<file path="config.mk">
export PLATFORM = asap7
export DESIGN_NAME = johnson_counter_param
export DESIGN_NICKNAME = d
export VERILOG_FILES = /design/src/rtl/johnson_counter_param.sv
export SDC_FILE = /design/constraint.sdc
export NUM_CORES = 1
export LEC_CHECK = 0
export BUFFER_PORTS_ARGS = -buffer_cell BUFx2_ASAP7_75t_R
export CORE_ASPECT_RATIO = 1.1
export CORE_MARGIN = 2
export CORE_UTILIZATION = 40
export CORNER = BC
export DETAILED_ROUTE_END_ITERATION = 8
export HOLD_SLACK_MARGIN = 3.0
export PLACE_DENSITY = 0.72
export SLEW_MARGIN = 15
export SYNTH_ARGS = -nofsm -noshare
export SYNTH_HDL_FRONTEND = slang
export SYNTH_SLANG_ARGS = --single-unit
</file>
<file path="constraint.sdc">
# times in ps, capacitances in fF
create_clock -name clk -period 214 [get_ports clk]
set_clock_uncertainty 15 [all_clocks]
set_input_delay 0 -clock clk [delete_from_list [all_inputs] [get_ports clk]]
set_output_delay 0 -clock clk [all_outputs]
set_load 0.5 [all_outputs]
</file>
<file path="src/rtl/johnson_counter_param.sv">
// Parametrised Johnson/ring shift counter with direction, enable, parallel load,
// phase decode, wrap pulse and illegal-state flag.
// Optional build macro: JOHNSON_SELF_CORRECT_EN (illegal states/loads recover to the seed).
module johnson_counter_param #(
   parameter int unsigned WIDTH = 4,
   parameter int unsigned PW    = $clog2(2*WIDTH)
) (
   input  logic             clk,
   input  logic             clr,
   input  logic             en,
   input  logic             dir,
   input  logic             mode,
   input  logic             load,
   input  logic [WIDTH-1:0] load_val,
   output logic [WIDTH-1:0] q,
   output logic [WIDTH-1:0] qb,
   output logic [PW-1:0]    phase,
   output logic             wrap,
   output logic             illegal,
   output logic             fixed
);

   // Membership of v in the sequence of mode m (0 = Johnson, 1 = ring)
   function automatic logic is_legal(input logic [WIDTH-1:0] v, input logic m);
      logic [WIDTH-1:0] nv;
      logic             ok;
      nv = ~v;
      if (m) begin
         ok = (v != '0) && ((v & (v - WIDTH'(1))) == '0);
      end else begin
         // ones anchored at LSB (v = 2^k-1) or at MSB (~v = 2^k-1)
         ok = ((v & (v + WIDTH'(1))) == '0) || ((nv & (nv + WIDTH'(1))) == '0);
      end
      return ok;
   endfunction

   // Starting state of each mode
   function automatic logic [WIDTH-1:0] seed_of(input logic m);
      return m ? WIDTH'(1) : '0;
   endfunction

   // Step index of v within the sequence of mode m; illegal states decode to 0
   function automatic logic [PW-1:0] phase_of(input logic [WIDTH-1:0] v, input logic m);
      logic [PW-1:0] p;
      p = '0;
      if (is_legal(v, m)) begin
         if (m) begin
            for (int i = 0; i < int'(WIDTH); i++) begin
               if (v[i]) p = PW'(i);
            end
         end else if (!v[WIDTH-1]) begin
            p = PW'($countones(v));
         end else begin
            p = PW'(WIDTH) + PW'(int'(WIDTH) - $countones(v));
         end
      end
      return p;
   endfunction

   // One shift step of mode m in direction d (0 = toward MSB)
   function automatic logic [WIDTH-1:0] step_of(input logic [WIDTH-1:0] v,
                                                input logic m, input logic d);
      logic [WIDTH-1:0] n;
      if (!d) n = {v[WIDTH-2:0], (m ? v[WIDTH-1] : ~v[WIDTH-1])};
      else    n = {(m ? v[0] : ~v[0]), v[WIDTH-1:1]};
      return n;
   endfunction

   logic [WIDTH-1:0] q_q, q_d;
   logic [WIDTH-1:0] qb_q;
   logic             mode_q, mode_d;
   logic             wrap_q, wrap_d;
   logic             fixed_q, fixed_d;
   logic             legal_c;
   logic [PW-1:0]    phase_c;
   logic [PW-1:0]    last_c;

   // Decode of the current state against the registered mode
   always_comb begin
      legal_c = is_legal(q_q, mode_q);
      phase_c = phase_of(q_q, mode_q);
      last_c  = mode_q ? PW'(WIDTH - 1) : PW'(2*WIDTH - 1);
   end

   // Next state: mode change > load > self-correct > advance > hold
   always_comb begin
      mode_d  = mode_q;
      q_d     = q_q;
      wrap_d  = 1'b0;
      fixed_d = 1'b0;
      if (mode != mode_q) begin
         mode_d = mode;
         q_d    = seed_of(mode);
      end else if (load) begin
         q_d = load_val;
`ifdef JOHNSON_SELF_CORRECT_EN
         if (!is_legal(load_val, mode_q)) begin
            q_d     = seed_of(mode_q);
            fixed_d = 1'b1;
         end
`endif
      end
`ifdef JOHNSON_SELF_CORRECT_EN
      else if (!legal_c) begin
         q_d     = seed_of(mode_q);
         fixed_d = 1'b1;
      end
`endif
      else if (en) begin
         q_d    = step_of(q_q, mode_q, dir);
         wrap_d = legal_c && (dir ? (phase_c == '0) : (phase_c == last_c));
      end
   end

   // State registers with synchronous active-low clear to the seed of the mode input
   always_ff @(posedge clk) begin
      if (!clr) begin
         mode_q  <= mode;
         q_q     <= seed_of(mode);
         qb_q    <= ~seed_of(mode);
         wrap_q  <= 1'b0;
         fixed_q <= 1'b0;
      end else begin
         mode_q  <= mode_d;
         q_q     <= q_d;
         qb_q    <= ~q_d;
         wrap_q  <= wrap_d;
         fixed_q <= fixed_d;
      end
   end

   assign q       = q_q;
   assign qb      = qb_q;
   assign phase   = phase_c;
   assign wrap    = wrap_q;
   assign illegal = ~legal_c;
   assign fixed   = fixed_q;

endmodule

</file>
[After elaboration in Yosys (flattened, before gate mapping)]
Index checks and enable logic that the tools add are counted.
Cells by class
  add/sub/neg operators: 8
  eq/ne operators: 3
  mux-type cells: 20
  bitwise operators: 11
  reductions and logical operators: 9
Operator list (count)
  2-to-1 mux 4 bit: 6
  2-to-1 mux 3 bit: 6
  AND 4 bit: 3
  zero test 4 bit: 3
  adder 4 x 1 -> 4 bit, second input constant: 2
  2-to-1 mux 1 bit: 8
  NOT 4 bit: 2
  NOT 1 bit: 5
  adder 1 x 1 -> 2 bit: 2
  NOT 1 -> 4 bit: 1
  nonzero test 4 bit: 1
  OR reduction 4 bit: 1
  subtractor 4 x 1 -> 4 bit, second input constant: 1
  adder 2 x 2 -> 3 bit: 1
  adder 3 bit, first input constant: 1
  == test 3 bit: 1
  zero test 3 bit: 1
  subtractor 3 bit, first input constant: 1
  logical AND 1 bit: 2
  != test 2 x 1 -> 1 bit, second input constant: 1
  logical OR 1 bit: 1
  != test 1 bit: 1
Word-level totals
  bits in registers: 10
  input port bits: 10
  output and inout bits: 14
  word-level logic and storage cells: 55

[Longest topological paths before layout]
Gate-level depths: netlist of run 1.
  depth after elaboration: 10
  mapped depth: 7
  gate-level depth less buffers: 5

[Worst setup path after synthesis of run 1]
OpenSTA, ideal clock, no wires.
  path type: reg2reg
  start point: register q_q[2] (netlist: q[2])
  end point: register wrap_q (netlist: wrap)
  library setup time: 15.4 ps
  arrival: 151.1 ps
  required time: 183.6 ps
  slack: 32.5 ps
  stages on the path, launching flop included: 6
  buffers on the path: 1
  clock period less this slack: 181.5 ps
  path through: DFFHQNx1 BUFx3 XNOR2x2 NOR2x1 OA33x2 AND4x1
Between the ends
  cells in the longest elaborated chain, start to end: 10
  elaborated cells on any way between the ends: 27
  classes of those cells: 7 x add/sub; 1 x eq/ne; 7 x mux; 4 x bitwise; 8 x reduce/logical
RTL lines
  from (decl): line 69  | logic [WIDTH-1:0] q_q, q_d;
  from (signal assigned): line 119  | q_q <= seed_of(mode);
  from (signal assigned): line 125  | q_q <= q_d;
  adder 1 x 1 -> 2 bit (implied by the code) / NOT 4 bit (equally long branches): line 52, 54, 27
  adder 2 x 2 -> 3 bit (implied by the code) / adder 4 x 1 -> 4 bit (equally long branches): line 52, 54, 32
  subtractor 3 bit / AND 4 bit (equally long branches): line 54, 32
  adder 3 bit / zero test 4 bit (equally long branches): line 54, 32
  2-to-1 mux 3 bit / logical OR 1 bit (equally long branches): line 51, 32
  2-to-1 mux 3 bit / 2-to-1 mux 1 bit (equally long branches): line 47, 28
  2-to-1 mux 3 bit: line 46  | if (is_legal(v, m)) begin
  == test 3 bit / zero test 3 bit (equally long branches): line 111  | wrap_d = legal_c && (dir ? (phase_c == '0) : (phase_c == last_c));
  2-to-1 mux 1 bit: line 111
  logical AND 1 bit (*): line 111
  to (signal assigned): line 127  | wrap_q <= wrap_d;
  to (decl): line 72  | logic wrap_q, wrap_d;
Mark *: on every way between the ends. The rest lies on a longest branch, timed or not.
A chain may end at the register's enable or synchronous reset.

[Worst setup path after layout of run 1]
  start point: register q_q[1] (netlist: q[1])
  end point: output illegal
Between the ends
  cells in the longest elaborated chain, start to end: 7
  elaborated cells on any way between the ends: 15
  classes of those cells: 3 x add/sub; 1 x mux; 5 x bitwise; 6 x reduce/logical
RTL lines
  NOT 4 bit: line 27  | nv = ~v;
  adder 4 x 1 -> 4 bit: line 32  | ok = ((v & (v + WIDTH'(1))) == '0) || ((nv & (nv + WIDTH'(1))) == '0);
  AND 4 bit: line 32
  zero test 4 bit: line 32
  logical OR 1 bit: line 32
  2-to-1 mux 1 bit (*): line 28  | if (m) begin
  NOT 1 bit (*): line 136  | assign illegal = ~legal_c;
  to (decl): line 19  | output logic illegal,
Marks and branches as above.

==> results by stage, run 1 <==
Routing:
- The total iterations of the first detailed-routing run is 2.
- In the routed layout, each cell is associated on average with a via count of roughly 5.5.
- Detailed routing inserted a total of between 1000 and 1500 vias.
- The post-detailed-route DRC marker count is 0.
- The detail route stage leaves a number of antenna-violating nets equal to 0.
- For this block, the initial DRC count from the detailed router was 57.
- The total detailed-routing wirelength is 257 um.
- The average wire length per cell after detail routing is 1.39 um.

GRT:
- Entering global routing, the biggest net connects 15 pins.
- The total overflow left after global routing is 0.
- The via count of the first global-routing pass was ~930.
- The M3 track demand over resource in global routing is between 7 and 8%.
- The global routing stage identified its most utilized layer as M3.
- Global routing used about 1.7% of the available M4 tracks.
- The first global-routing pass estimated slightly above 400 um of wire.
- In the global route stage, M2 resource usage came out at under 10%.
- The global routing usage summed across all routing layers is about 3.7%.

Power and ir drop:
- The overall power of the completed layout is a little over 200 uW.
- VDD sags by at most a little under 0.008 V.
- In this run the power density over the cells is about 13000 nW/um^2.
- Summed over all cells, the static leakage comes to between 0.01 and 0.015 uW.

Job:
- The number of max-cap violations is 0.

Worst setup path:
- Data on the critical path is required at its endpoint by ~200 ps.
- The setup path with the least slack is of type reg -> out.
- The signal arrival time at the worst endpoint is 192 ps.
- In this run the worst path has a maximum fanout of 5.
- The kind of launch point of the worst setup path is a register.
- STA classifies the critical path endpoint as a primary output.

Synthesis:
- The most frequent cell after synthesis is INVx1_ASAP7_75t_R.
- Counting flops and latches in the post-synthesis netlist gives 10.
- The flip-flop cell with the highest count after synthesis is DFFHQNx1_ASAP7_75t_R.
- After synthesis, the most frequently instantiated cells are 12 x INVx1_ASAP7_75t_R, 10 x DFFHQNx1_ASAP7_75t_R, 8 x NAND2x1_ASAP7_75t_R, 7 x OA211x2_ASAP7_75t_R.
- The netlist uses 30 different library cells.
- The async set or reset register ratio after synthesis is 0%.
- The mapped netlist covers between 10 and 15 um^2.
- The count of warnings emitted by yosys is 1.
- The proportion of netlist area held by the largest area contributor is about 25%.
- Ranked by total cell area, the synthesized netlist is headed by DFFHQNx1_ASAP7_75t_R 25%, OA211x2_ASAP7_75t_R 7.0%, NAND2x1_ASAP7_75t_R 6.0%, BUFx6f_ASAP7_75t_R 5.0%, AND2x2_ASAP7_75t_R 4.5%.
- The number of nets produced by synthesis is between 100 and 150.
- A synthesized cell averages roughly 0.11 um^2.
- The share of the Yosys chip area taken by registers is roughly a quarter.
- The synthesized instance count is about 100.
- The synthesized design spends more area on one cell type than any other, namely DFFHQNx1_ASAP7_75t_R.

Floorplanning:
- Pin placement for this block handled 24 I/O pins.
- The floorplan step defined a die boundary enclosing 88.5 um^2.
- After floorplanning, the core was divided into 20 placement rows.
- The area of the core is roughly 27 um^2.
- The die span in x is 9.15 um.
- For this configuration, the core starts out at a cell density of 42.6%.
- The chip height is 9.67 um.

Timing:
- Setup violations remaining at the end of the flow were counted as 0.
- The final critical-path setup slack is between 7 and 8 ps.
- Subtracting the final worst setup slack from the clock period gives approximately 210 ps.
- The hold violation count in the final report came to 0.
- Hold timing on the final database bottoms out at a slack of about 4.6 ps.
- The final number of max-transition violations came to 0.
- The final worst-path cycle share is slightly below 100%.
- The slew at the pin with the worst max-slew slack is 56.2 ps.
- For this run, the top clock speed supported by timing is ~4800 MHz.
- The setup TNS is 0 ps.
- Setup repair after global routing left no endpoint under its margin.
- The relative slew slack is slightly above 80%.

Place:
- Detailed placement finished with a half-perimeter wire length of 192 um.
- The count of buffers added on input and output ports is 22.
- Including well taps, the total number of placed cells is ~160.
- Routability-driven placement finished with a final weighted congestion of 0.498.
- OpenSTA, run right after detailed placement, puts the worst setup slack at about 22 ps.

Final layout:
- The final layout contains around 160 nets.
- Once layout is complete, the cells apart from fillers number approximately 190.
- The area taken by flip-flops and latches is between 2 and 3 um^2.
- The area of the multi-input gates is between 6 and 7 um^2.
- From synthesis to final layout, the design area changed by 34.2%.
- The filler cell count is 150.
- 0 antenna diodes ended up in the layout.
- The fraction of layout cells with a size suffix above 1 is around 57%.

Clocking:
- The clock tree from TritonCTS is done.
- The root buffer cell chosen for the clock tree is BUFx2_ASAP7_75t_R.
- The sink count of the clock tree is 10.
- The clock slew at the register clock pins of the worst setup and hold paths is 12 ps.
- The worst-case clock buffer depth is 2.
- Buffers inserted during clock tree synthesis total 3.
- In this run the number of H-tree levels came out at 1.
- At the later pin of the worst-skew pair, clock insertion delay measures 29 ps.

Outcome:
- The run finished with clean final reports.

Min path:
- The worst hold path class is in -> reg.
-- kinds of logic after synthesis --
kind of cell / after synthesis / share of synthesized area, %
and+or+nand+nor: 37 / 28.6
buffers and inverters: 29 / 19.0
AOI/OAI and AO/OA: 22 / 21.5
DFF: 10 / 25.0
xor gates and xnor gates: 4 / 5.62
other: 1 / 0.375
-- worst paths after layout --
| check | to | startpoint | slack, ps | cells after the start |
|---|---|---|---|---|
| worst min-delay path | qb[2]$_SDFF_PN1_ | load_val[2] | 5 | 5 |
| worst max-delay path | illegal | q[1]$_SDFF_PN0_ | 7 | 6 |
| worst max register to register | qb[3]$_SDFF_PN1_ | mode_q$_DFFE_PP_ | 21 | 8 |
| worst min register to register | q[0]$_DFF_P_ | mode_q$_DFFE_PP_ | 59 | 3 |
-- stage by stage --
| step | util [%] | cell area [um^2] |
|---|---|---|
| 2_1_floorplan | - | 11.7 |
| 5_1_grt | 57.2 | 15.7 |
| 4_1_cts | 56.0 | 15.3 |
| 3_5_place_dp | 49.0 | 13.4 |
| 6_report | 57.2 | 15.7 |
| 3_3_place_gp | 49.0 | 13.4 |
-- registers in the layout, summed over array words and instances (netlist names) --
register / cells
qb: 4
wrap: 1
q: 4
mode_q: 1
-- worst max-delay path, stage by stage (launching register included) --
cell and delay (ps):
DFFHQNx1_ASAP7_75t_R 57, AND2x2_ASAP7_75t_R 27, OR2x2_ASAP7_75t_R 16, AO21x1_ASAP7_75t_R 14, OA33x2_ASAP7_75t_R 26, INVx1_ASAP7_75t_R 8
BUFx2_ASAP7_75t_R 13
-- cell usage in the layout (no fill, tap or decap), types with 5 or more instances in the layout --
cell type             count
INVx1_ASAP7_75t_R        12
BUFx2_ASAP7_75t_R        48
OA211x2_ASAP7_75t_R       7
NAND2x1_ASAP7_75t_R       8
AND3x1_ASAP7_75t_R        5
AND2x2_ASAP7_75t_R        6
DFFHQNx1_ASAP7_75t_R      8
NOR2x1_ASAP7_75t_R        6
BUFx3_ASAP7_75t_R         5
-- routing by layer --
metal	vias up	routed length, um	part of all wire [%]
M1	419	-	-
M4	20	16	6.2
M6	0	0	0
M5	0	15	5.8
M2	517	84	33
M7	-	0	0
M3	54	139	54
-- cell type report --
class | instances | area share (%)
tie cells | 1 | 0.279
multi-input cells | 63 | 41.5
clock buffers | 3 | 1.40
flip-flops and latches | 10 | 18.8
repair buffers | 51 | 24.7
well taps | 40 | 7.44
inverters | 17 | 5.95
-- report_power, final --
| group | switching [uW] | internal (uW) | total, uW |
|---|---|---|---|
| Sequential | 5.31 | 76.2 | 81.5 |
| Combinational | 35.1 | 46.3 | 81.4 |
| Clock | 22.5 | 18.9 | 41.3 |
-- what timing repair did --
action                     in CTS  in global routing
gates cloned                    0                  0
gates resized for setup         1                  1
setup buffers                   0                  3
setup endpoints to repair       1                  1
hold buffers                   23                  0
hold endpoints to repair       10                  0
No activity file was read; power rests on OpenSTA's default activity.
==> run 2: changes to the inputs <==
--- a/config.mk
+++ b/config.mk
@@ -5,6 +5,7 @@
 export SDC_FILE = /design/constraint.sdc
 export NUM_CORES = 1
 export LEC_CHECK = 0
+export ABC_AREA = 1
 export BUFFER_PORTS_ARGS = -buffer_cell BUFx2_ASAP7_75t_R
 export CORE_ASPECT_RATIO = 1.1
 export CORE_MARGIN = 2
==> run 2 against run 1 <==
  * Sequential power grew 2.6%
  * Non-clock buffer count is the same
  * Power increased by 8.9%
  * Clock-buffer cell count unchanged
  * Final area increased by 4.2%
  * Sequential share of layout area down 0.67 points
  * Largest cell class unchanged
==> results by stage, run 2 <==
GRT:
- The via count of the first global-routing pass is just over 900.
- The pin count of the biggest net entering global routing is 10.
- Global routing used between 3 and 4% of the available tracks across all layers.
- The first global-routing pass estimated approximately 420 um of wire.
- The global route total overflow is 0.

Timing:
- The clock period minus final worst setup slack is between 200 and 250 ps.
- Derived from the worst setup path, the maximum achievable clock frequency is about 4900 MHz.
- The final number of max-transition violations is 0.
- The relative slew slack is 83.2%.
- The worst hold slack is 5.97 ps.
- Setup slack closes at between 8 and 9 ps.
- Setup repair after global routing left no endpoint under its margin.
- The final worst-path cycle share is a little over nine tenths.
- The hold violation count in the final report was 0.
- For the final routed database, the setup TNS stands at 0 ps.
- At the pin with the least slew margin, the transition time is 53.7 ps.
- Setup violations remaining at the end of the flow were counted as 0.

Routing:
- The first TritonRoute pass finished after 2 iterations.
- In this run, the number of DRC markers left after iteration 0 of detailed routing was 6.
- In the detailed route, the total length drawn on M4 is approximately 20 um.
- The total detailed-routing wirelength is 239 um.
- The M2 routed wirelength after detailed routing is about 90 um.
- The post-detailed-route DRC marker count is 0.
- The count of antenna-violating nets left after detailed routing is 0.
- After detailed routing, the average wire length per cell comes to about 1.3 um.
- The routed length on M3 is approximately 120 um.
- For this block, the via count after detailed routing is between 900 and 1000.
- The via density per instance is around 4.9.

Synthesis:
- The combined area of all synthesized cells is approximately 12 um^2.
- By area the synthesized netlist is led by DFFHQNx1_ASAP7_75t_R 24%, NAND2x1_ASAP7_75t_R 11%, OA21x2_ASAP7_75t_R 7.5%, INVx1_ASAP7_75t_R 6.8%, AOI21x1_ASAP7_75t_R 6.7%.
- The post-synthesis sequential element count is 10.
- Of the synthesized area, sequential elements account for about a quarter.
- DFFHQNx1_ASAP7_75t_R takes more of the synthesized area than any other cell.
- By count the netlist is led by 19 x INVx1_ASAP7_75t_R, 16 x NAND2x1_ASAP7_75t_R, 10 x DFFHQNx1_ASAP7_75t_R, 9 x OA21x2_ASAP7_75t_R, 7 x AOI21x1_ASAP7_75t_R.
- The async set or reset register ratio after synthesis is 0%.
- The number of nets produced by synthesis is around 110.
- The most frequent cell after synthesis is INVx1_ASAP7_75t_R.
- For this run, the number of Yosys warnings is 1.
- The number of library cell types mapped by synthesis is 27.
- The synthesized instance count is between 100 and 150.
- The share of synthesized area in the top cell type comes to between 20% and 30%.
- For this run, the leading register cell type out of synthesis is DFFHQNx1_ASAP7_75t_R.
- The average instance in the mapped netlist occupies ~0.12 um^2.

Worst setup path:
- The signal arrival time at the worst endpoint is approximately 190 ps.
- On the worst path, the slowest cell contributes a delay of just under 60 ps.
- The family with the most delay on the worst path is flip-flops.
- The critical path capture point type is a primary output.
- The signal on the critical path passes through NAND2x1 -> AOI21x1 -> OAI21x1 -> NAND2x2 -> NAND2x2 -> INVx1 -> BUFx2.
- Of all nets on the critical path, the largest fanout is 7.
- The slowest stage cell on the critical path is DFFHQNx2_ASAP7_75t_R.
- In this design, the critical path's most frequently occurring cell is NAND2x2_ASAP7_75t_R.
- The number of buffers and inverters on the critical path is 2.
- The worst setup path category is reg -> out.
- The kind of launch point of the worst setup path is a register.
- The worst endpoint required time is 199 ps.

Clocking:
- The clock tree from TritonCTS is done.
- The clock slew at the register clock pins of the worst setup and hold paths is around 15 ps.
- The CTS H-tree depth is 1.
- The clock buffer count from CTS is 3.
- The root buffer cell chosen for the clock tree is BUFx2_ASAP7_75t_R.
- The sink count of the clock tree is 10.
- The clock reaches the later pin of the worst-skew pair after ~29 ps.
- No sink is reached through more buffers than the 2 on the longest clock path.

Place:
- Input and output buffers added on the ports amount to 22.
- At the end of routability-driven placement, the weighted congestion stood at about 0.5.
- The setup slack at placement is approximately 20 ps.
- The number of placed instances, taps included, is 162.
- Detailed placement finished with a half-perimeter wire length of 193 um.

Job:
- Max-cap violations in this run came to 0.

Floorplanning:
- The floorplan step set the die width to between 9 and 10 um.
- The starting density of the core is approximately 44%.
- The area of the core is around 28 um^2.
- The total die area is approximately 91 um^2.
- The number of placed I/O pins is 24.
- The initialized floorplan defines 20 standard-cell rows.
- The chip height is approximately 9.8 um.

Final layout:
- The fraction of layout cells with a size suffix above 1 is 54.3%.
- Leaving out fill and tap cells, the most frequent cell in the layout is BUFx2_ASAP7_75t_R.
- The area taken by flip-flops and latches is 2.96 um^2.
- The top cell types in the final layout, fill and taps aside, are 50 x BUFx2_ASAP7_75t_R, 19 x INVx1_ASAP7_75t_R, 16 x NAND2x1_ASAP7_75t_R, 9 x OA21x2_ASAP7_75t_R.
- Compared with the post-synthesis result, the final layout area differs by 33.2%.
- The repair_antennas step left the layout with diodes totalling 0.
- In the final design database the tool counted ~160 nets.
- The filler cell count is 151.
- The multi-input combinational cells in the finished layout cover a total of slightly below 7 um^2.
- The count of cells in the finished layout, fillers not included, comes to around 190.

Power and ir drop:
- Summed over all cells, the static leakage comes to 0.0102 uW.
- In this run the power density over the cells is approximately 14000 nW/um^2.
- The worst-case IR drop observed on VDD is a little over 0.006 V.
- The overall power of the completed layout is 223 uW.

Outcome:
- The flow ran to the end, and the final reports show no timing, DRC or antenna violations.

Min path:
- The worst hold path belongs to the class in -> reg.
run 2: changes by cell type in the layout (fill, tap and decap cells not counted), moves of 4 or more:
cell	change
INVx1_ASAP7_75t_R	+7
OA211x2_ASAP7_75t_R	-7
NAND2x2_ASAP7_75t_R	+4
NAND2x1_ASAP7_75t_R	+8
AO32x1_ASAP7_75t_R	-4
AOI21x1_ASAP7_75t_R	+5
OA21x2_ASAP7_75t_R	+9
run 2: power by group:
part | leakage, uW | switching [uW] | internal, uW
combinational | 0.00847 | 46.6 | 49.4
clock | 0.000130 | 23.9 | 18.9
sequential | 0.00162 | 6.92 | 76.7
run 2: per-layer routing:
metal	up-vias	track usage, %	share of wire, %
M1	402	-	-
M2	487	6.40	38
M3	39	7.05	49
M4	15	2.25	8.4
M5	0	1.11	3.8
M6	0	0	0
M7	-	0	0
run 2: tightest hold or removal path: cells and delay by family:
family / cells / cell delay [ps]
buffers and inverters: 5 / 62
run 2: stage by stage:
step | area, um^2 | util, %
3_3_place_gp | 14.1 | 50.5
6_report | 16.3 | 58.3
4_1_cts | 16.2 | 57.8
2_1_floorplan | 12.3 | -
5_1_grt | 16.3 | 58.3
3_5_place_dp | 14.1 | 50.5
run 2: worst paths after layout:
kind	start	to	slack, ps	cells after the start
min	mode	mode_q$_DFFE_PP_	6	5
max	q[3]$_SDFF_PN0_	phase[0]	8	7
min reg2reg	q[3]$_SDFF_PN0_	wrap$_SDFF_PP0_	64	3
max reg2reg	q[3]$_SDFF_PN0_	wrap$_SDFF_PP0_	18	8
run 2: cell families (layout without fill, tap and decap cells):
kind of cell	Yosys count	count (layout)	share of synthesized area (%)
DFF	10	10	23.8
and+or+nand+nor	30	30	23.9
buffers and inverters	31	78	21.0
xor gates and xnor gates	5	5	6.90
AOI/OAI and AO/OA	27	27	24.0
other	1	1	0.357
run 2: final cells by class:
type,count,share of cell area (%)
Tap cell,40,7.14
Sequential cell,10,18.1
Clock buffer,3,1.34
Tie cell,1,0.268
Multi-Input combinational cell,62,41.2
Timing Repair Buffer,51,23.7
Inverter,24,8.30
run 2: what timing repair did:
| item | in CTS | in global routing |
|---|---|---|
| setup endpoints to repair | 1 | 2 |
| gates resized for setup | 1 | 3 |
| hold buffers | 25 | 0 |
| pin swaps | 0 | 1 |
| endpoints found under the hold margin | 10 | 0 |
| setup buffers | 0 | 1 |
==> run 3: changes to the inputs <==
--- a/config.mk
+++ b/config.mk
@@ -13,7 +13,7 @@
 export CORNER = BC
 export DETAILED_ROUTE_END_ITERATION = 8
 export HOLD_SLACK_MARGIN = 3.0
-export PLACE_DENSITY = 0.72
+export PLACE_DENSITY = 0.6
 export SLEW_MARGIN = 15
 export SYNTH_ARGS = -nofsm -noshare
 export SYNTH_HDL_FRONTEND = slang
==> run 3 against run 2 <==
  * Combinational power is 1% lower
  * Sequential cell count stayed put
  * Die area stayed put
  * Power is 5.2% higher
  * First-iteration DRC count grew to 3.0 times the previous value
  * Final cell count is 0.52% higher
  * Final area is 0.27% higher
  * Clock-buffer cell count is 1 higher
  * Worst hold slack worse by 1.7 ps
  * Non-clock buffer count stayed put
  * Critical path depth stayed put
  * Sequential share of layout area is 0.14 points lower
  * Critical path type unchanged
==> results by stage, run 3 (synthesis gave the netlist of run 2 again) <==
Worst setup path:
- The dominant cell type by count on the critical path is NAND2x2_ASAP7_75t_R.
- The slowest stage of the critical path is the DFFHQNx2_ASAP7_75t_R cell.
- The most critical setup path has its startpoint at q[3]$_SDFF_PN0_.
- STA classifies the critical path endpoint as a primary output.
- In this run the worst path has a maximum fanout of 7.
- Counting buffers and inverters, the worst setup path is 7 cells deep.
- The signal arrival time at the worst endpoint is around 190 ps.
- The kind of launch point of the worst setup path is a register.
- The kind of cell with the highest combined delay along the critical path is flip-flops.
- Data on the critical path is required at its endpoint by ~200 ps.
- The signal on the critical path passes through NAND2x1 -> AOI21x1 -> OAI21x1 -> NAND2x2 -> NAND2x2 -> INVx1 -> BUFx2.
- Together, buffers and inverters on the worst path number 2.
- The worst reg-to-reg setup slack is roughly 30 ps.
- For this run, the slowest stage of the critical path takes 59 ps.
- The worst register-to-register path has a depth of 7.
- The worst setup path category is reg -> out.
- The worst register-to-register path begins at mode_q$_DFFE_PP_.

Routing:
- The routed layout has between 900 and 1000 vias.
- The post-detailed-route DRC marker count is 0.
- The average wire length per cell after detail routing is ~1.2 um.
- The total detailed-routing wirelength is 231 um.
- The total iterations of the first detailed-routing run is 2.
- After detailed routing, the number of vias per cell comes to 4.82.
- The violation count after the first detailed-routing iteration is 18.
- The count of antenna-violating nets left after detailed routing is 0.

Clocking:
- The clock tree from TritonCTS is done.
- The clock slew at the register clock pins of the worst setup and hold paths is between 15 and 20 ps.
- The later-pin clock latency in the skew report is ~30 ps.
- Counting every sink on the clock net gives 10.
- TritonCTS created 3 clock buffers.
- The worst-case clock buffer depth is 2.
- The CTS H-tree depth is 1.
- The root buffer cell chosen for the clock tree is BUFx2_ASAP7_75t_R.

Job:
- Max-cap violations in this run came to 0.

GRT:
- The global routing usage summed across all routing layers is roughly 3.3%.
- The via count of the first global-routing pass was approximately 900.
- Global routing finished with a remaining overflow of 0.
- The pin count of the biggest net entering global routing is 10.
- The first global-routing pass estimated slightly below 400 um of wire.

Final layout:
- The count of inserted antenna diode cells is 0.
- The most common cell after layout, fill and taps aside is BUFx2_ASAP7_75t_R.
- In the layout the commonest cells are 50 x BUFx2_ASAP7_75t_R, 19 x INVx1_ASAP7_75t_R, 16 x NAND2x1_ASAP7_75t_R, 9 x OA21x2_ASAP7_75t_R, 8 x DFFHQNx1_ASAP7_75t_R.
- The filler-free cell count of the finished design is roughly 190.
- The final layout contains 163 nets.
- The fraction of layout cells with a size suffix above 1 is a little over half.
- The area overhead of the layout relative to synthesis is 33.5%.

Timing:
- The worst path needs 205 ps of the cycle, external delays included.
- The final number of max-transition violations is 0.
- Setup violations remaining at the end of the flow were counted as 0.
- Measured against its own limit, the worst slew margin works out to between 80% and 90%.
- Setup repair after global routing left no endpoint under its margin.
- The setup TNS is 0 ps.
- For this run, the top clock speed supported by timing is between 4000 and 5000 MHz.
- The hold violation count in the final report is 0.
- For the pin with the worst max-slew slack, the measured transition is 50.7 ps.
- The final worst-path cycle share is between 90% and 100%.

Min path:
- The number of cells on the worst hold path is 6.
- The origin of the worst min-delay path is en.
- The worst hold path class is in -> reg.

Outcome:
- The run finished with clean final reports.

Floorplanning:
- The die span in x is 9.28 um.
- The chip height is 9.81 um.
- The starting density of the core is 43.8%.
- The total die area is 91.0 um^2.
- The core region is ~28 um^2.
- Row generation in the floorplan step produced 20 rows.
- The number of placed I/O pins is 24.

Power and ir drop:
- The overall power of the completed layout is around 230 uW.
- Power spread over the standard cell area amounts to 14300 nW/um^2.
- The analysis attributes to cell leakage a power of a little over 0.01 uW.
- IR analysis of the VDD net gives a maximum drop of approximately 0.0085 V.

Place:
- The number of placed instances, taps included, is ~160.
- Routability-driven placement finished with a final weighted congestion of 0.491.
- The wire-length estimate of the detail-placed layout is ~200 um.
- The number of buffer cells added on primary ports is 22.
-- run 3: path summary, 6_finish.rpt --
kind | to
worst max-delay path | phase[0]
worst max register to register | qb[3]$_SDFF_PN1_
worst min register to register | wrap$_SDFF_PP0_
worst min-delay path | qb[0]$_DFF_P_
-- run 3: report_power, final --
group          total (uW)  switching [uW]  internal (uW)
registers            82.5            6.06           76.4
logic                95.0            46.5           48.4
clock network        56.7            26.7           30.0
total                 234            79.3            155
-- run 3: metrics by stage --
stage / setup WS [ps] / utilization (%) / hold slack [ps] / area, um^2
finish: 8.79 / 58.5 / 4.30 / 16.4
global route: 0.797 / 58.5 / 3.71 / 16.4
CTS: 2.73 / 58.0 / 3.55 / 16.2
detailed placement: 21.0 / 50.3 / -9.86 / 14.1
global placement: 24.5 / 50.3 / -9.87 / 14.1
floorplan: 32.0 / - / -13.4 / 12.3
-- run 3: repair_timing --
action / in CTS / in global routing
pin swaps: 0 / 1
setup endpoints to repair: 1 / 2
setup buffers: 0 / 1
hold buffers: 25 / 0
resized for setup: 1 / 2
hold endpoints to repair: 10 / 0
-- run 3: per-layer routing --
layer / track usage, % / up-vias / wire length, um
M2: 6.43 / 471 / 87
M7: 0 / - / 0
M1: - / 402 / -
M5: 0.619 / 0 / 5
M6: 0 / 0 / 0
M4: 2.25 / 12 / 20
M3: 6.50 / 40 / 117
-- run 3: worst reg2reg max path: stages, from the launching register on --
cell                  delay (ps)
DFFHQNx1_ASAP7_75t_R          56
XOR2x1_ASAP7_75t_R            24
AND2x2_ASAP7_75t_R            23
OA21x2_ASAP7_75t_R            15
BUFx2_ASAP7_75t_R             13
OA21x2_ASAP7_75t_R            11
BUFx2_ASAP7_75t_R             14
INVx1_ASAP7_75t_R              6
-- run 3: area by class of cell --
| type | instances | area (um^2) |
|---|---|---|
| fill | 163 | 11.6 |
| multi-input combinational | 62 | 6.72 |
| timing repair buffer | 51 | 3.81 |
| sequential | 10 | 2.95 |
| inverter | 24 | 1.36 |
| tap | 40 | 1.17 |
| clock buffer | 4 | 0.335 |
| tie | 1 | 0.0437 |
